**src/rtl/eth_mdio_phy_resp.sv**
```systemverilog
// Clause-22 MDIO responder: decodes read/write frames on MDC/MDIO and serves a 32x16 register file.
// state | meaning: IDLE preamble hunt, ST second start bit, OP opcode, PHYAD/REGAD addresses, TA turnaround, DATA payload.
module eth_mdio_phy_resp #(
  parameter logic [4:0]  gPhy_Addr     = 5'd1,
  parameter logic [15:0] gPhy_Id1      = 16'h0007,
  parameter logic [15:0] gPhy_Id2      = 16'hC0F1,
  parameter int unsigned gPreamble_Len = 32
) (
  input  logic        clk,
  input  logic        rst,
  input  logic        mdio_i,
  input  logic        link_up,
  output logic        mdio_o,
  output logic        mdio_oe,
  output logic        busy,
  output logic        wr_strb,
  output logic [4:0]  wr_addr,
  output logic [15:0] wr_data
);

  typedef enum logic [2:0] {
    S_IDLE, S_ST, S_OP, S_PHYAD, S_REGAD, S_TA, S_DATA
  } state_t;

  state_t      state_q, state_d;
  logic [3:0]  cnt_q;
  logic [5:0]  ones_q;
  logic        is_rd_q, match_q, ta_ok_q;
  logic [14:0] sh_in_q;
  logic [15:0] sh_out_q;
  logic [4:0]  regad_q;
  logic [15:0] regs_q [32];

  logic        field_end, preamble_ok, drive;
  logic [4:0]  rd_addr;
  logic [15:0] rd_val, wdata;

  assign preamble_ok = (32'(ones_q) >= gPreamble_Len);
  assign drive       = is_rd_q && match_q;
  assign rd_addr     = {sh_in_q[3:0], mdio_i};
  assign wdata       = {sh_in_q[14:0], mdio_i};

  always_comb begin
    case (rd_addr)
      5'd1:    rd_val = 16'h7809 | {13'b0, link_up, 2'b0};
      5'd2:    rd_val = gPhy_Id1;
      5'd3:    rd_val = gPhy_Id2;
      default: rd_val = regs_q[rd_addr];
    endcase
  end

  always_comb begin
    field_end = 1'b0;
    state_d   = state_q;
    case (state_q)
      S_OP, S_TA:       field_end = (cnt_q == 4'd1);
      S_PHYAD, S_REGAD: field_end = (cnt_q == 4'd4);
      S_DATA:           field_end = (cnt_q == 4'd15);
      default:          field_end = 1'b0;
    endcase
    case (state_q)
      S_IDLE:  if (!mdio_i && preamble_ok) state_d = S_ST;
      S_ST:    state_d = mdio_i ? S_OP : S_IDLE;
      // only 10 (read) and 01 (write) are legal opcodes
      S_OP:    if (field_end) state_d = (sh_in_q[0] ^ mdio_i) ? S_PHYAD : S_IDLE;
      S_PHYAD: if (field_end) state_d = S_REGAD;
      S_REGAD: if (field_end) state_d = S_TA;
      S_TA:    if (field_end) state_d = S_DATA;
      S_DATA:  if (field_end) state_d = S_IDLE;
      default: state_d = S_IDLE;
    endcase
  end

  always_ff @(posedge clk or posedge rst) begin
    if (rst) state_q <= S_IDLE;
    else     state_q <= state_d;
  end

  always_ff @(posedge clk or posedge rst) begin
    if (rst) begin
      cnt_q    <= '0;
      ones_q   <= '0;
      is_rd_q  <= 1'b0;
      match_q  <= 1'b0;
      ta_ok_q  <= 1'b0;
      sh_in_q  <= '0;
      sh_out_q <= '0;
      regad_q  <= '0;
      mdio_o   <= 1'b0;
      mdio_oe  <= 1'b0;
      busy     <= 1'b0;
      wr_strb  <= 1'b0;
      wr_addr  <= '0;
      wr_data  <= '0;
      for (int i = 0; i < 32; i++) regs_q[i] <= '0;
    end else begin
      wr_strb <= 1'b0;
      sh_in_q <= {sh_in_q[13:0], mdio_i};
      if (state_q == S_IDLE || state_q == S_ST || field_end) cnt_q <= '0;
      else                                                  cnt_q <= cnt_q + 4'd1;

      case (state_q)
        S_IDLE: begin
          if (mdio_i) begin
            if (ones_q != 6'd32) ones_q <= ones_q + 6'd1;
          end else begin
            ones_q <= '0;
          end
          if (state_d == S_ST) busy <= 1'b1;
        end
        S_ST: if (!mdio_i) busy <= 1'b0;
        S_OP: if (field_end) begin
          is_rd_q <= sh_in_q[0];
          if (state_d == S_IDLE) busy <= 1'b0;
        end
        S_PHYAD: if (field_end) match_q <= (rd_addr == gPhy_Addr);
        S_REGAD: if (field_end) begin
          regad_q  <= rd_addr;
          sh_out_q <= rd_val;
        end
        S_TA: begin
          if (cnt_q == 4'd0) begin
            ta_ok_q <= mdio_i;
            if (drive) begin
              mdio_oe <= 1'b1;
              mdio_o  <= 1'b0;
            end
          end else begin
            ta_ok_q <= ta_ok_q & ~mdio_i;
            if (drive) begin
              mdio_o   <= sh_out_q[15];
              sh_out_q <= {sh_out_q[14:0], 1'b0};
            end
          end
        end
        S_DATA: begin
          if (!field_end) begin
            if (drive) begin
              mdio_o   <= sh_out_q[15];
              sh_out_q <= {sh_out_q[14:0], 1'b0};
            end
          end else begin
            mdio_oe <= 1'b0;
            mdio_o  <= 1'b0;
            busy    <= 1'b0;
            ones_q  <= '0;
            if (!is_rd_q && match_q && ta_ok_q) begin
              wr_strb <= 1'b1;
              wr_addr <= regad_q;
              wr_data <= wdata;
              // soft reset self-clears: every register, reg0 included, returns to zero
              if (regad_q == 5'd0 && wdata[15]) begin
                for (int i = 0; i < 32; i++) regs_q[i] <= '0;
              end else if (regad_q == 5'd0 || regad_q >= 5'd4) begin
                regs_q[regad_q] <= wdata;
              end
            end
          end
        end
        default: ;
      endcase
    end
  end

endmodule

```
**config.mk**
```make
export PLATFORM = asap7
export DESIGN_NAME = eth_mdio_phy_resp
export DESIGN_NICKNAME = d
export VERILOG_FILES = /design/src/rtl/eth_mdio_phy_resp.sv
export SDC_FILE = /design/constraint.sdc
export NUM_CORES = 1
export LEC_CHECK = 0
export BUFFER_PORTS_ARGS = -buffer_cell BUFx2_ASAP7_75t_R
export CAP_MARGIN = 10
export CORE_ASPECT_RATIO = 1.75
export CORE_MARGIN = 2
export CORE_UTILIZATION = 55
export CORNER = BC
export DETAILED_ROUTE_END_ITERATION = 6
export PLACE_DENSITY_LB_ADDON = 0.25
export SYNTH_ARGS = -nofsm -noshare
export SYNTH_HDL_FRONTEND = slang
export SYNTH_SLANG_ARGS = --single-unit
```
**constraint.sdc**
```tcl
# times in ps, capacitances in fF
create_clock -name clk -period 1580 [get_ports clk]
set_input_delay 79 -clock clk [delete_from_list [all_inputs] [get_ports clk]]
set_output_delay 79 -clock clk [all_outputs]
set_load 3 [all_outputs]
```
======== Word-level counts from Yosys, hierarchy flattened ========
Index checks and enable logic that the tools add are counted.
Widths: inputs -> output; s select.
word-level totals
  register bits after elaboration ......... 589
  input bits .............................. 4
  output and inout port bits .............. 25
operators by class
  $add $sub $neg .......................... 2
  $lt $le $gt $ge ......................... 5
  eq/ne operators ......................... 26
  mux-type cells .......................... 47
  bitwise logic cells ..................... 5
  reduce and logical (&&, ||, !) cells .... 32
operator list
  operator             count
  $mux 512             2
  $bwmux 512           1
  $mux 16              7
  $pmux 16 s3          2
  $bmux 16 s5          1
  $demux 16 s5         1
  $pmux 3 s7           1
  $ge 6x6->1 const B   3
  $mux 3               6
  $mux 6               3
  $ne 2x2->1 const B   9
  $mux 1               15
  $not 5->6            2
  $pmux 6 s2           1
  $reduce_and 4->1     3
  $eq 5x2->1 const B   2
  $eq 3x3->1 const B   3
  $reduce_and 2->1     4
  $add 6x1->6 const B  1
  $eq 3x1->1 const B   2
  $eq 3x2->1 const B   2
  $logic_and 1x1->1    6
  $logic_not 3->1      2
  $lt 6x1->1 const B   1
  other kinds (28)     37

======== Depth between registers and ports, before layout ========
Gate-level depths: netlist of run 1.
  depth in word-level cells ............... 9
  depth in mapped cells ................... 11
  gate-level depth less buffers ........... 7

======== Worst setup path before layout of run 1 ========
OpenSTA, ideal clock, no wires.
  kind .................................... input-to-reg
  from .................................... in mdio_i
  to ...................................... reg ones_q[5]
  library setup time ...................... 15.0 ps
  data arrival time ....................... 276.2 ps
  required time ........................... 1565.0 ps
  slack ................................... 1288.9 ps
  stages on the path ...................... 9
  buffers on the path ..................... 5
  cell sequence ........................... BUFx2 > BUFx2 > BUFx2 > BUFx2 > BUFx2 > AND2x2 > NAND2x1 > OR4x1 > NAND2x1
on the way
  cells in the longest elaborated chain, start to end .. 2
  elaborated cells between the ends (all ways) .. 4
  classes of those cells .................. eq/ne (1); mux (2); reduce/logical (1)
ends and longest elaborated chain
  item                                                             line  RTL
  start: declaration                                               11    input logic mdio_i,
  $ne 3x2->1 (no line) / $mux 6 (equally long branches)            --
  $reduce_and 3->1 (no line) / $pmux 6 s2 (equally long branches)  --
  end signal: assignment                                           105   if (ones_q != 6'd32) ones_q <= ones_q + 6'd1;
  end: declaration                                                 27    logic [5:0] ones_q;
Parallel ways exist; a longest one is shown, timed or not.
A chain may end at the register's enable or synchronous reset.

======== Final worst setup path of run 1 ========
  from .................................... reg state_q[2]
  to ...................................... reg regs_q[272] (netlist name)
on the way
  cells in the longest elaborated chain, start to end .. 4
  elaborated cells between the ends (all ways) .. 9
  classes of those cells .................. eq/ne (5); mux (1); reduce/logical (3)
ends and longest elaborated chain
  item                                             line  RTL
  start: declaration                               25    state_t state_q, state_d;
  start signal: assignment                         76    else state_q <= state_d;
  $eq 3x3->1 / $eq 3x2->1 (equally long branches)  55    case (state_q)
  $reduce_or 2->1                                  55
  $pmux 1 s3                                       55
  $reduce_and 4->1 (no line) *                     --
  end signal: indexed assignment                   155   regs_q[regad_q] <= wdata;
  end: declaration                                 32    logic [15:0] regs_q [32];
Mark *: on every way between the ends. The rest lies on a longest branch, timed or not.

==> results of run 1 <==
[sequential cells by signal, summed over array words and instances, names as in the netlist]
name,flops
busy,1
cnt_q,4
is_rd_q,1
match_q,1
mdio_o,1
mdio_oe,1
ones_q,6
regad_q,5
regs_q,511
sh_in_q,15
sh_out_q,16
state_q,3
ta_ok_q,1
wr_addr,5
wr_data,16
wr_strb,1
[kinds of logic (layout without fill, tap and decap cells)]
kind of cell | count (synthesis) | count (layout)
compound gates | 985 | 985
flops | 588 | 588
simple gates | 486 | 486
buf+inv | 363 | 205
xor+xnor | 2 | 2
other cells | 1 | 588
[layout by cell type (no fill, tap or decap), drive strengths merged, types with 2 or more instances in the layout]
master     instances
AO33               3
NOR2              62
XOR2               2
AO32              28
NOR3               3
AND4              11
AO221             56
DFFASRHQN        588
OR3               60
TIEHI            588
INV              105
AOI211             6
AND2             124
OR4               45
AO21             253
AND3              51
OR5               10
BUF               98
NAND2            100
OA21              42
AO22              14
OA211             69
OAI21             15
OR2               20
CKINVDC            2
OAI22            472
AOI22              7
AOI221             2
AOI21             15
[cell type report]
class / count / share of cell area
timing repair buffer: 63 / 0.0139
tap: 268 / 0.0175
clock inverter: 12 / 0.00381
multi-input combinational: 1473 / 0.379
sequential: 588 / 0.498
tie: 588 / 0.0575
clock buffer: 35 / 0.0212
inverter: 95 / 0.00942
[per-layer routing]
metal	GRT usage	vias to the layer above
M2	0.262	16800
M3	0.283	2693
M5	0.0368	5
M4	0.0216	236
M6	0	0
M7	0	-
M1	-	9154
[synth_stat cells, types with 10 or more instances]
cell,instances
AO21x1,253
AO22x1,14
NAND2x2,25
OAI22x1,472
AND2x2,124
NOR2x1,62
AND3x1,51
OR2x2,19
NAND2x1,75
OR5x1,10
OR4x1,45
AO32x1,28
BUFx2,181
OA211x2,69
OAI21x1,15
OA21x2,42
AO221x1,56
DFFASRHQNx1,588
OR3x1,59
BUFx6f,33
AND4x1,11
INVx1,95
AOI21x1,15
BUFx3,45
[critical path, stage by stage, from the launching register on]
cell and delay, ps:
DFFASRHQNx1 79, OR4x1 45, OR4x1 77, OR2x6 43
OR3x2 97, NAND2x1 118, OAI22x1 18
[power breakdown]
part           leakage (nW)  switching [mW]  internal (mW)  total, mW
registers              60.1          0.0314          0.352      0.384
logic                   111           0.137         0.0792      0.217
clock network          10.4           0.198          0.176      0.374
[worst paths after layout]
kind	start	end	cells past startpoint
setup / recovery	state_q[2]	regs_q[272]	6
hold / removal	rst	wr_data[11]	2
setup reg to reg	state_q[2]	regs_q[272]	6
hold reg to reg	regs_q[45]	regs_q[45]	1
max in group asynchronous	rst	regs_q[13]	5
min in group clk	regs_q[45]	regs_q[45]	1
==> impl_metrics.json, run 1 <==
{
  "status": "completed",
  "power_density_nw_per_um2": 2180,
  "dp_slack_ps": 1081,
  "ant_nets": 0,
  "cts_sinks": 588,
  "core_um2": 752,
  "top_layer_used": "M6",
  "cp.arrival_ps": 584,
  "synth_comb_area_leader": "compound AO/OA/AOI/OAI gates",
  "route.detailed.drc": 0,
  "netlist_area_um2": 420,
  "drv_slew": 0,
  "setup_slack_ps": 1059,
  "ys.flop_type": "DFFASRHQNx1",
  "max_freq_mhz": 1920,
  "rrSetupSlack_ps": 1059,
  "yosys.area_share.xor_xnor": 0.000764,
  "std_cell_rows": 134,
  "ys_types": 38,
  "ioPinCount": 29,
  "wl_m4_um": 1350,
  "drive_above_1_share": 0.141,
  "dieHeight_um": 40.5,
  "asyncSetResetFlopFracSynth": 1.00,
  "fin_skew_ps": 10.0,
  "cp.required_ps": 1643,
  "power_uw": 974,
  "setup_viol": 0,
  "finish.utilization": 0.595,
  "dp_hpwl_um": 6890,
  "rsz0062_at_grt": "no",
  "vdd.ir_drop.worst_mv": 2.12,
  "synth-adder-area-share": 0,
  "dr.pass1.iters": 5,
  "wl_m3_um": 5940,
  "drtIter0Drc": 854,
  "yosysSeqAreaShare": 0.531,
  "fin_crit_sh": 0.330,
  "wl_m2_um": 3010,
  "ctsResizeCount": 0,
  "final_nets": 2840,
  "multi_input_area_um2": 169,
  "synth_top_cell_area_share": 0.531,
  "cp_max_fo": 32,
  "clkSlewWorstSetupHoldPaths_ps": 18,
  "fin_area_um2": 447,
  "grt_pass1_vias": 25400,
  "hold_ws_ps": 18.3,
  "synthTopCellsByArea": "DFFASRHQNx1 53%, OAI22x1 16%, AO21x1 5.3%, BUFx2 3.1%, AND2x2 2.6%",
  "hold_path.class": "in2async",
  "routed_wl_um": 10800,
  "n_fill_cell": 3565,
  "leakage_nw": 181,
  "cts_max_level": 1,
  "slew_headroom": 0.114,
  "grt_overflow": 0,
  "insertion_delay_ps": 79,
  "dp_cells": 3074,
  "synth_area_per_cell_um2": 0.173,
  "cts_buffers": 27,
  "initial_core_util": 0.558,
  "via_count": 28900,
  "synth-seq-cells": 588,
  "synth_compound_area_frac": 0.294,
  "die_w_um": 24.9,
  "yosys.area_share.simple": 0.108,
  "start_kind": "flop",
  "die-area_um2": 1010,
  "track_usage": 0.125,
  "timing.setup.tns_ps": 0,
  "yosysWarnings": 1,
  "worst_setup_path_end_kind": "flop",
  "yosys.area.top_type": "DFFASRHQNx1",
  "port_buffers": 28,
  "grt_start_max_net_pins": 122,
  "vias_per_cell": 9.24,
  "hold_viol": 0,
  "cap_violations": 0,
  "cts-root-buf": "BUFx8",
  "postCtsSetupBuffers": 0,
  "worst_pin_slew_ps": 284,
  "n_antenna_cell": 0,
  "place.gp.congestion": 0.599,
  "synthCells": 2425,
  "fin_crit_ps": 521,
  "cts_hold_buf": 0,
  "wl_per_cell_um": 3.46,
  "clk_path_buf_depth": 3,
  "stdcell_count": 3122,
  "cts_tree": "done",
  "worst-setup-path-type": "reg2reg",
  "areaGrowthSynthToFinish_pct": 6.63,
  "seq_area_um2": 223,
  "post_dp_cell_area_um2": 436,
  "grt_pass1_wl_um": 15900
}
(Power assumes the default switching activity.)
==> run 2: changes to the inputs <==
==> constraint.sdc (replaced) <==
# times in ps, capacitances in fF
create_clock -name clk -period 460 [get_ports clk]
set_input_delay 23 -clock clk [delete_from_list [all_inputs] [get_ports clk]]
set_output_delay 23 -clock clk [all_outputs]
set_load 3 [all_outputs]
==> impl_metrics.json, run 2 (synthesis gave the netlist of run 1 again) <==
{
  "max_freq_mhz": 2510,
  "cts_max_level": 1,
  "leakage_nw": 188,
  "p_switching_mw": 1.23,
  "grt_pass1_wl_um": 15500,
  "timing.setup.tns_ps": 0,
  "top_regs": "regs_q x511, sh_out_q x16, wr_data x16",
  "clockPowerShare": 0.391,
  "dieHeight_um": 40.5,
  "power_mw": 3.39,
  "cp_num_buf_inv": 0,
  "status": "completed",
  "cp.required_ps": 522,
  "finish.utilization": 0.603,
  "track_usage": 0.121,
  "drtIter0Drc": 931,
  "worst_setup_path_end_kind": "flop",
  "die_w_um": 24.9,
  "place.gp.congestion": 0.635,
  "via_count": 28800,
  "vias_per_cell": 9.05,
  "cts-root-buf": "BUFx8",
  "rsz0062_at_grt": "no",
  "core_um2": 752,
  "n_antenna_cell": 0,
  "critPathMaxStageDelay_ps": 91,
  "hold_path.class": "in2async",
  "die-area_um2": 1010,
  "port_buffers": 28,
  "sw_frac_of_total": 0.364,
  "grt_overflow": 0,
  "vdd.ir_drop.worst_mv": 6.63,
  "worst-setup-path-type": "reg2reg",
  "dr.pass1.iters": 5,
  "cts_buffers": 27,
  "final_nets": 2896,
  "fin_crit_ps": 398,
  "slowest_stage": "NAND2x1",
  "cap_violations": 0,
  "dp_hpwl_um": 6920,
  "n_fill_cell": 3554,
  "crit_top_cell": "OR4x1",
  "hold_ws_ps": 5.12,
  "grt_pass1_vias": 25000,
  "pwr-share-seq": 0.387,
  "dp_slack_ps": 80.1,
  "initial_core_util": 0.558,
  "post_dp_cell_area_um2": 441,
  "largest_register_ffs": 511,
  "largest-register": "regs_q",
  "areaGrowthSynthToFinish_pct": 8.01,
  "clkSlewWorstSetupHoldPaths_ps": 20,
  "cts_sinks": 588,
  "worst_pin_slew_ps": 250,
  "path_cells": "OR4x1 > OR4x1 > OR2x6 > OR3x2 > NAND2x1 > OAI22x1",
  "routed_wl_um": 10500,
  "p_int_mw": 2.15,
  "insertion_delay_ps": 80,
  "wl_per_cell_um": 3.32,
  "route.detailed.drc": 0,
  "critical_path.top_delay_family": "simple AND/OR/NAND/NOR gates",
  "setup_viol": 0,
  "pwr-share-comb": 0.222,
  "setup_slack_ps": 61.7,
  "hold_viol": 0,
  "final_cell_mix": "588 x DFFASRHQNx1, 588 x TIEHIx1, 472 x OAI22x1, 253 x AO21x1, 124 x AND2x2",
  "start_kind": "flop",
  "fin_skew_ps": 11.3,
  "drv_slew": 0,
  "slew_headroom": 0.219,
  "drive_above_1_share": 0.158,
  "fin_crit_sh": 0.866,
  "grt_start_max_net_pins": 114,
  "postCtsSetupBuffers": 0,
  "dp_cells": 3126,
  "stdcell_count": 3178,
  "cts_tree": "done",
  "ant_nets": 0,
  "cp.arrival_ps": 460,
  "fin_area_um2": 453,
  "power_density_nw_per_um2": 7470,
  "std_cell_rows": 134,
  "ioPinCount": 29,
  "cp_max_fo": 32,
  "clk_path_buf_depth": 3
}
-- run 2: final cells by class --
| cell class | count | area (um^2) | share of cell area |
|---|---|---|---|
| Sequential cell | 588 | 223 | 0.492 |
| Multi-Input combinational cell | 1473 | 169 | 0.374 |
| Tie cell | 588 | 25.7 | 0.0567 |
| Timing Repair Buffer | 119 | 11.5 | 0.0255 |
| Clock buffer | 43 | 10.8 | 0.0237 |
| Tap cell | 268 | 7.81 | 0.0172 |
| Inverter | 95 | 4.33 | 0.00955 |
| Clock inverter | 4 | 0.816 | 0.00180 |
-- run 2: tightest hold or removal path, delay by kind of cell --
kind     cells  cell delay (ps)
buf+inv      6               86
-- run 2: path summary, 6_finish.rpt --
kind / startpoint / end / slack, ps / depth (start not counted)
max: state_q[2] / regs_q[311] / 62 / 6
min: rst / regs_q[209] / 5 / 6
max reg2reg: state_q[2] / regs_q[311] / 62 / 6
min reg2reg: regs_q[174] / regs_q[174] / 38 / 1
max in group asynchronous: rst / regs_q[122] / 290 / 7
min in group clk: link_up / sh_out_q[2] / 15 / 5
-- run 2: timing repair --
action | in CTS | in global routing
resized for setup | 0 | 0
hold endpoints to repair | 139 | 0
hold buffers | 4 | 0
-- run 2: per-layer routing --
layer / GRT usage / up-vias / part of all wire / wire [um]
M4: 0.0165 / 191 / 0.11 / 1170
M5: 0.0289 / 2 / 0.034 / 363
M1: - / 9266 / - / -
M6: 0 / 2 / 0 / 0
M7: 0.00114 / - / 0.0010 / 11
M2: 0.255 / 16700 / 0.29 / 3040
M3: 0.281 / 2564 / 0.56 / 5960
-- run 2: power groups by stage --
| stage | registers, mW | logic [mW] | clock network, mW |
|---|---|---|---|
| 2_1_floorplan | 1.30 | 0.670 | 0 |
| 3_3_place_gp | 1.34 | 0.721 | 0 |
| 3_5_place_dp | 1.34 | 0.732 | 0 |
| 4_1_cts | 1.31 | 0.735 | 1.32 |
| 5_1_grt | 1.31 | 0.775 | 1.37 |
| 6_report | 1.31 | 0.752 | 1.32 |
==> run 3: changes to the inputs <==
==> constraint.sdc (replaced) <==
# times in ps, capacitances in fF
create_clock -name clk -period 340 [get_ports clk]
set_input_delay 17 -clock clk [delete_from_list [all_inputs] [get_ports clk]]
set_output_delay 17 -clock clk [all_outputs]
set_load 3 [all_outputs]
==> impl_metrics.json, run 3 (synthesis gave the netlist of run 1 again) <==
{
  "grt_pass1_vias": 25300,
  "areaGrowthSynthToFinish_pct": 8.77,
  "crit_top_cell": "OR4x1",
  "worst_pin_slew_ps": 199,
  "dr.pass1.iters": 6,
  "cts_buffers": 26,
  "post_dp_cell_area_um2": 445,
  "worst_setup_path_end_kind": "flop",
  "ioPinCount": 29,
  "start_kind": "flop",
  "wl_per_cell_um": 3.37,
  "largest_register_ffs": 511,
  "vdd.ir_drop.worst_mv": 7.84,
  "std_cell_rows": 134,
  "grt_start_max_net_pins": 77,
  "slew_headroom": 0.379,
  "clkSlewWorstSetupHoldPaths_ps": 17,
  "fin_crit_sh": 0.989,
  "port_buffers": 28,
  "clk_path_buf_depth": 3,
  "top_regs": "regs_q x511, sh_out_q x16, wr_data x16",
  "dp_slack_ps": 25.5,
  "cp.arrival_ps": 402,
  "setup_viol": 0,
  "final_cell_mix": "588 x DFFASRHQNx1, 588 x TIEHIx1, 472 x OAI22x1, 253 x AO21x1, 124 x AND2x2",
  "cts_max_level": 1,
  "leakage_nw": 192,
  "fin_crit_ps": 336,
  "critical_path.top_delay_family": "simple AND/OR/NAND/NOR gates",
  "drv_slew": 0,
  "route.detailed.drc": 0,
  "die-area_um2": 1010,
  "insertion_delay_ps": 80,
  "track_usage": 0.126,
  "via_count": 29000,
  "initial_core_util": 0.558,
  "final_nets": 2938,
  "hold_viol": 0,
  "die_w_um": 24.9,
  "fin_skew_ps": 11.7,
  "hold_path.class": "in2reg",
  "dp_hpwl_um": 7320,
  "wl_m3_um": 6020,
  "wl_m2_um": 3060,
  "place.gp.congestion": 0.648,
  "vias_per_cell": 9.02,
  "fin_area_um2": 456,
  "grt_pass1_wl_um": 16000,
  "dp_cells": 3165,
  "path_cells": "OR4x1 > OR4x1 > OR2x6 > OR3x2 > BUFx6f > NAND2x2 > OAI22x1",
  "power_density_nw_per_um2": 9990,
  "timing.setup.tns_ps": 0,
  "cts_sinks": 588,
  "largest-register": "regs_q",
  "drive_above_1_share": 0.170,
  "worst-setup-path-type": "reg2reg",
  "cp_num_buf_inv": 1,
  "status": "completed",
  "dieHeight_um": 40.5,
  "slowest_stage": "DFFASRHQNx1",
  "drtIter0Drc": 786,
  "cp_max_fo": 32,
  "n_fill_cell": 3542,
  "cts_tree": "done",
  "rsz0062_at_grt": "no",
  "n_antenna_cell": 0,
  "wl_m4_um": 1260,
  "cp.required_ps": 406,
  "critPathMaxStageDelay_ps": 57,
  "ant_nets": 0,
  "setup_slack_ps": 3.79,
  "grt_overflow": 0,
  "stdcell_count": 3220,
  "max_freq_mhz": 2970,
  "cts-root-buf": "BUFx8",
  "core_um2": 752,
  "cap_violations": 0,
  "routed_wl_um": 10900
}
run 3: cell count changes in the layout (fill, tap and decap cells not counted), sizes merged:
cell,delta
BUF,+36
INV,+7
CKINVDC,-1
run 3: layout make-up:
type | instances | area (um^2) | share of cell area
Tap cell | 268 | 7.81 | 0.0171
Inverter | 95 | 4.36 | 0.00955
Clock inverter | 10 | 0.787 | 0.00172
Multi-Input combinational cell | 1473 | 169 | 0.371
Clock buffer | 36 | 10.0 | 0.0220
Tie cell | 588 | 25.7 | 0.0563
Timing Repair Buffer | 162 | 15.4 | 0.0338
Sequential cell | 588 | 223 | 0.488
run 3: where the power goes:
part / total (mW) / switching [mW] / internal, mW
combinational: 1.08 / 0.691 / 0.393
clock: 1.74 / 0.886 / 0.856
sequential: 1.74 / 0.0977 / 1.64
total: 4.56 / 1.67 / 2.89
run 3: worst min-delay path: stages:
cell and delay [ps]:
BUFx2 10, BUFx2 12, BUFx4 24, BUFx2 23
run 3: worst paths after layout:
check | start | endpoint | slack (ps) | depth (start not counted)
min in group asynchronous | rst | regs_q[230] | 10 | 6
max in group asynchronous | rst | regs_q[68] | 250 | 6
min | mdio_i | sh_in_q[0] | 6 | 4
max reg2reg | cnt_q[1] | regs_q[254] | 4 | 7
min reg2reg | regs_q[291] | regs_q[291] | 38 | 1
max | cnt_q[1] | regs_q[254] | 4 | 7
run 3: metrics by stage:
step / hold WS (ps) / power [mW] / util
final: 5.79 / 4.56 / 0.607
after global routing: 0.378 / 4.66 / 0.607
after CTS: 0.261 / 4.54 / 0.607
after detailed placement: 34.7 / 2.83 / 0.591
after global placement: 34.5 / 2.82 / 0.591
after floorplan: 7.03 / 2.66 / -
run 3: routing by layer:
metal | GRT usage | up-vias | share of wire
M1 | - | 9350 | -
M2 | 0.267 | 16800 | 0.28
M3 | 0.286 | 2645 | 0.55
M4 | 0.0176 | 231 | 0.12
M5 | 0.0365 | 10 | 0.044
M6 | 0 | 8 | 0.00028
M7 | 0.00342 | - | 0.0034
run 3: repair_timing:
| action | in CTS | in global routing |
|---|---|---|
| hold buffers | 7 | 0 |
| setup buffers | 0 | 2 |
| endpoints found under the hold margin | 188 | 0 |
| endpoints found under the setup margin | 0 | 1 |
| gates resized for setup | 0 | 0 |
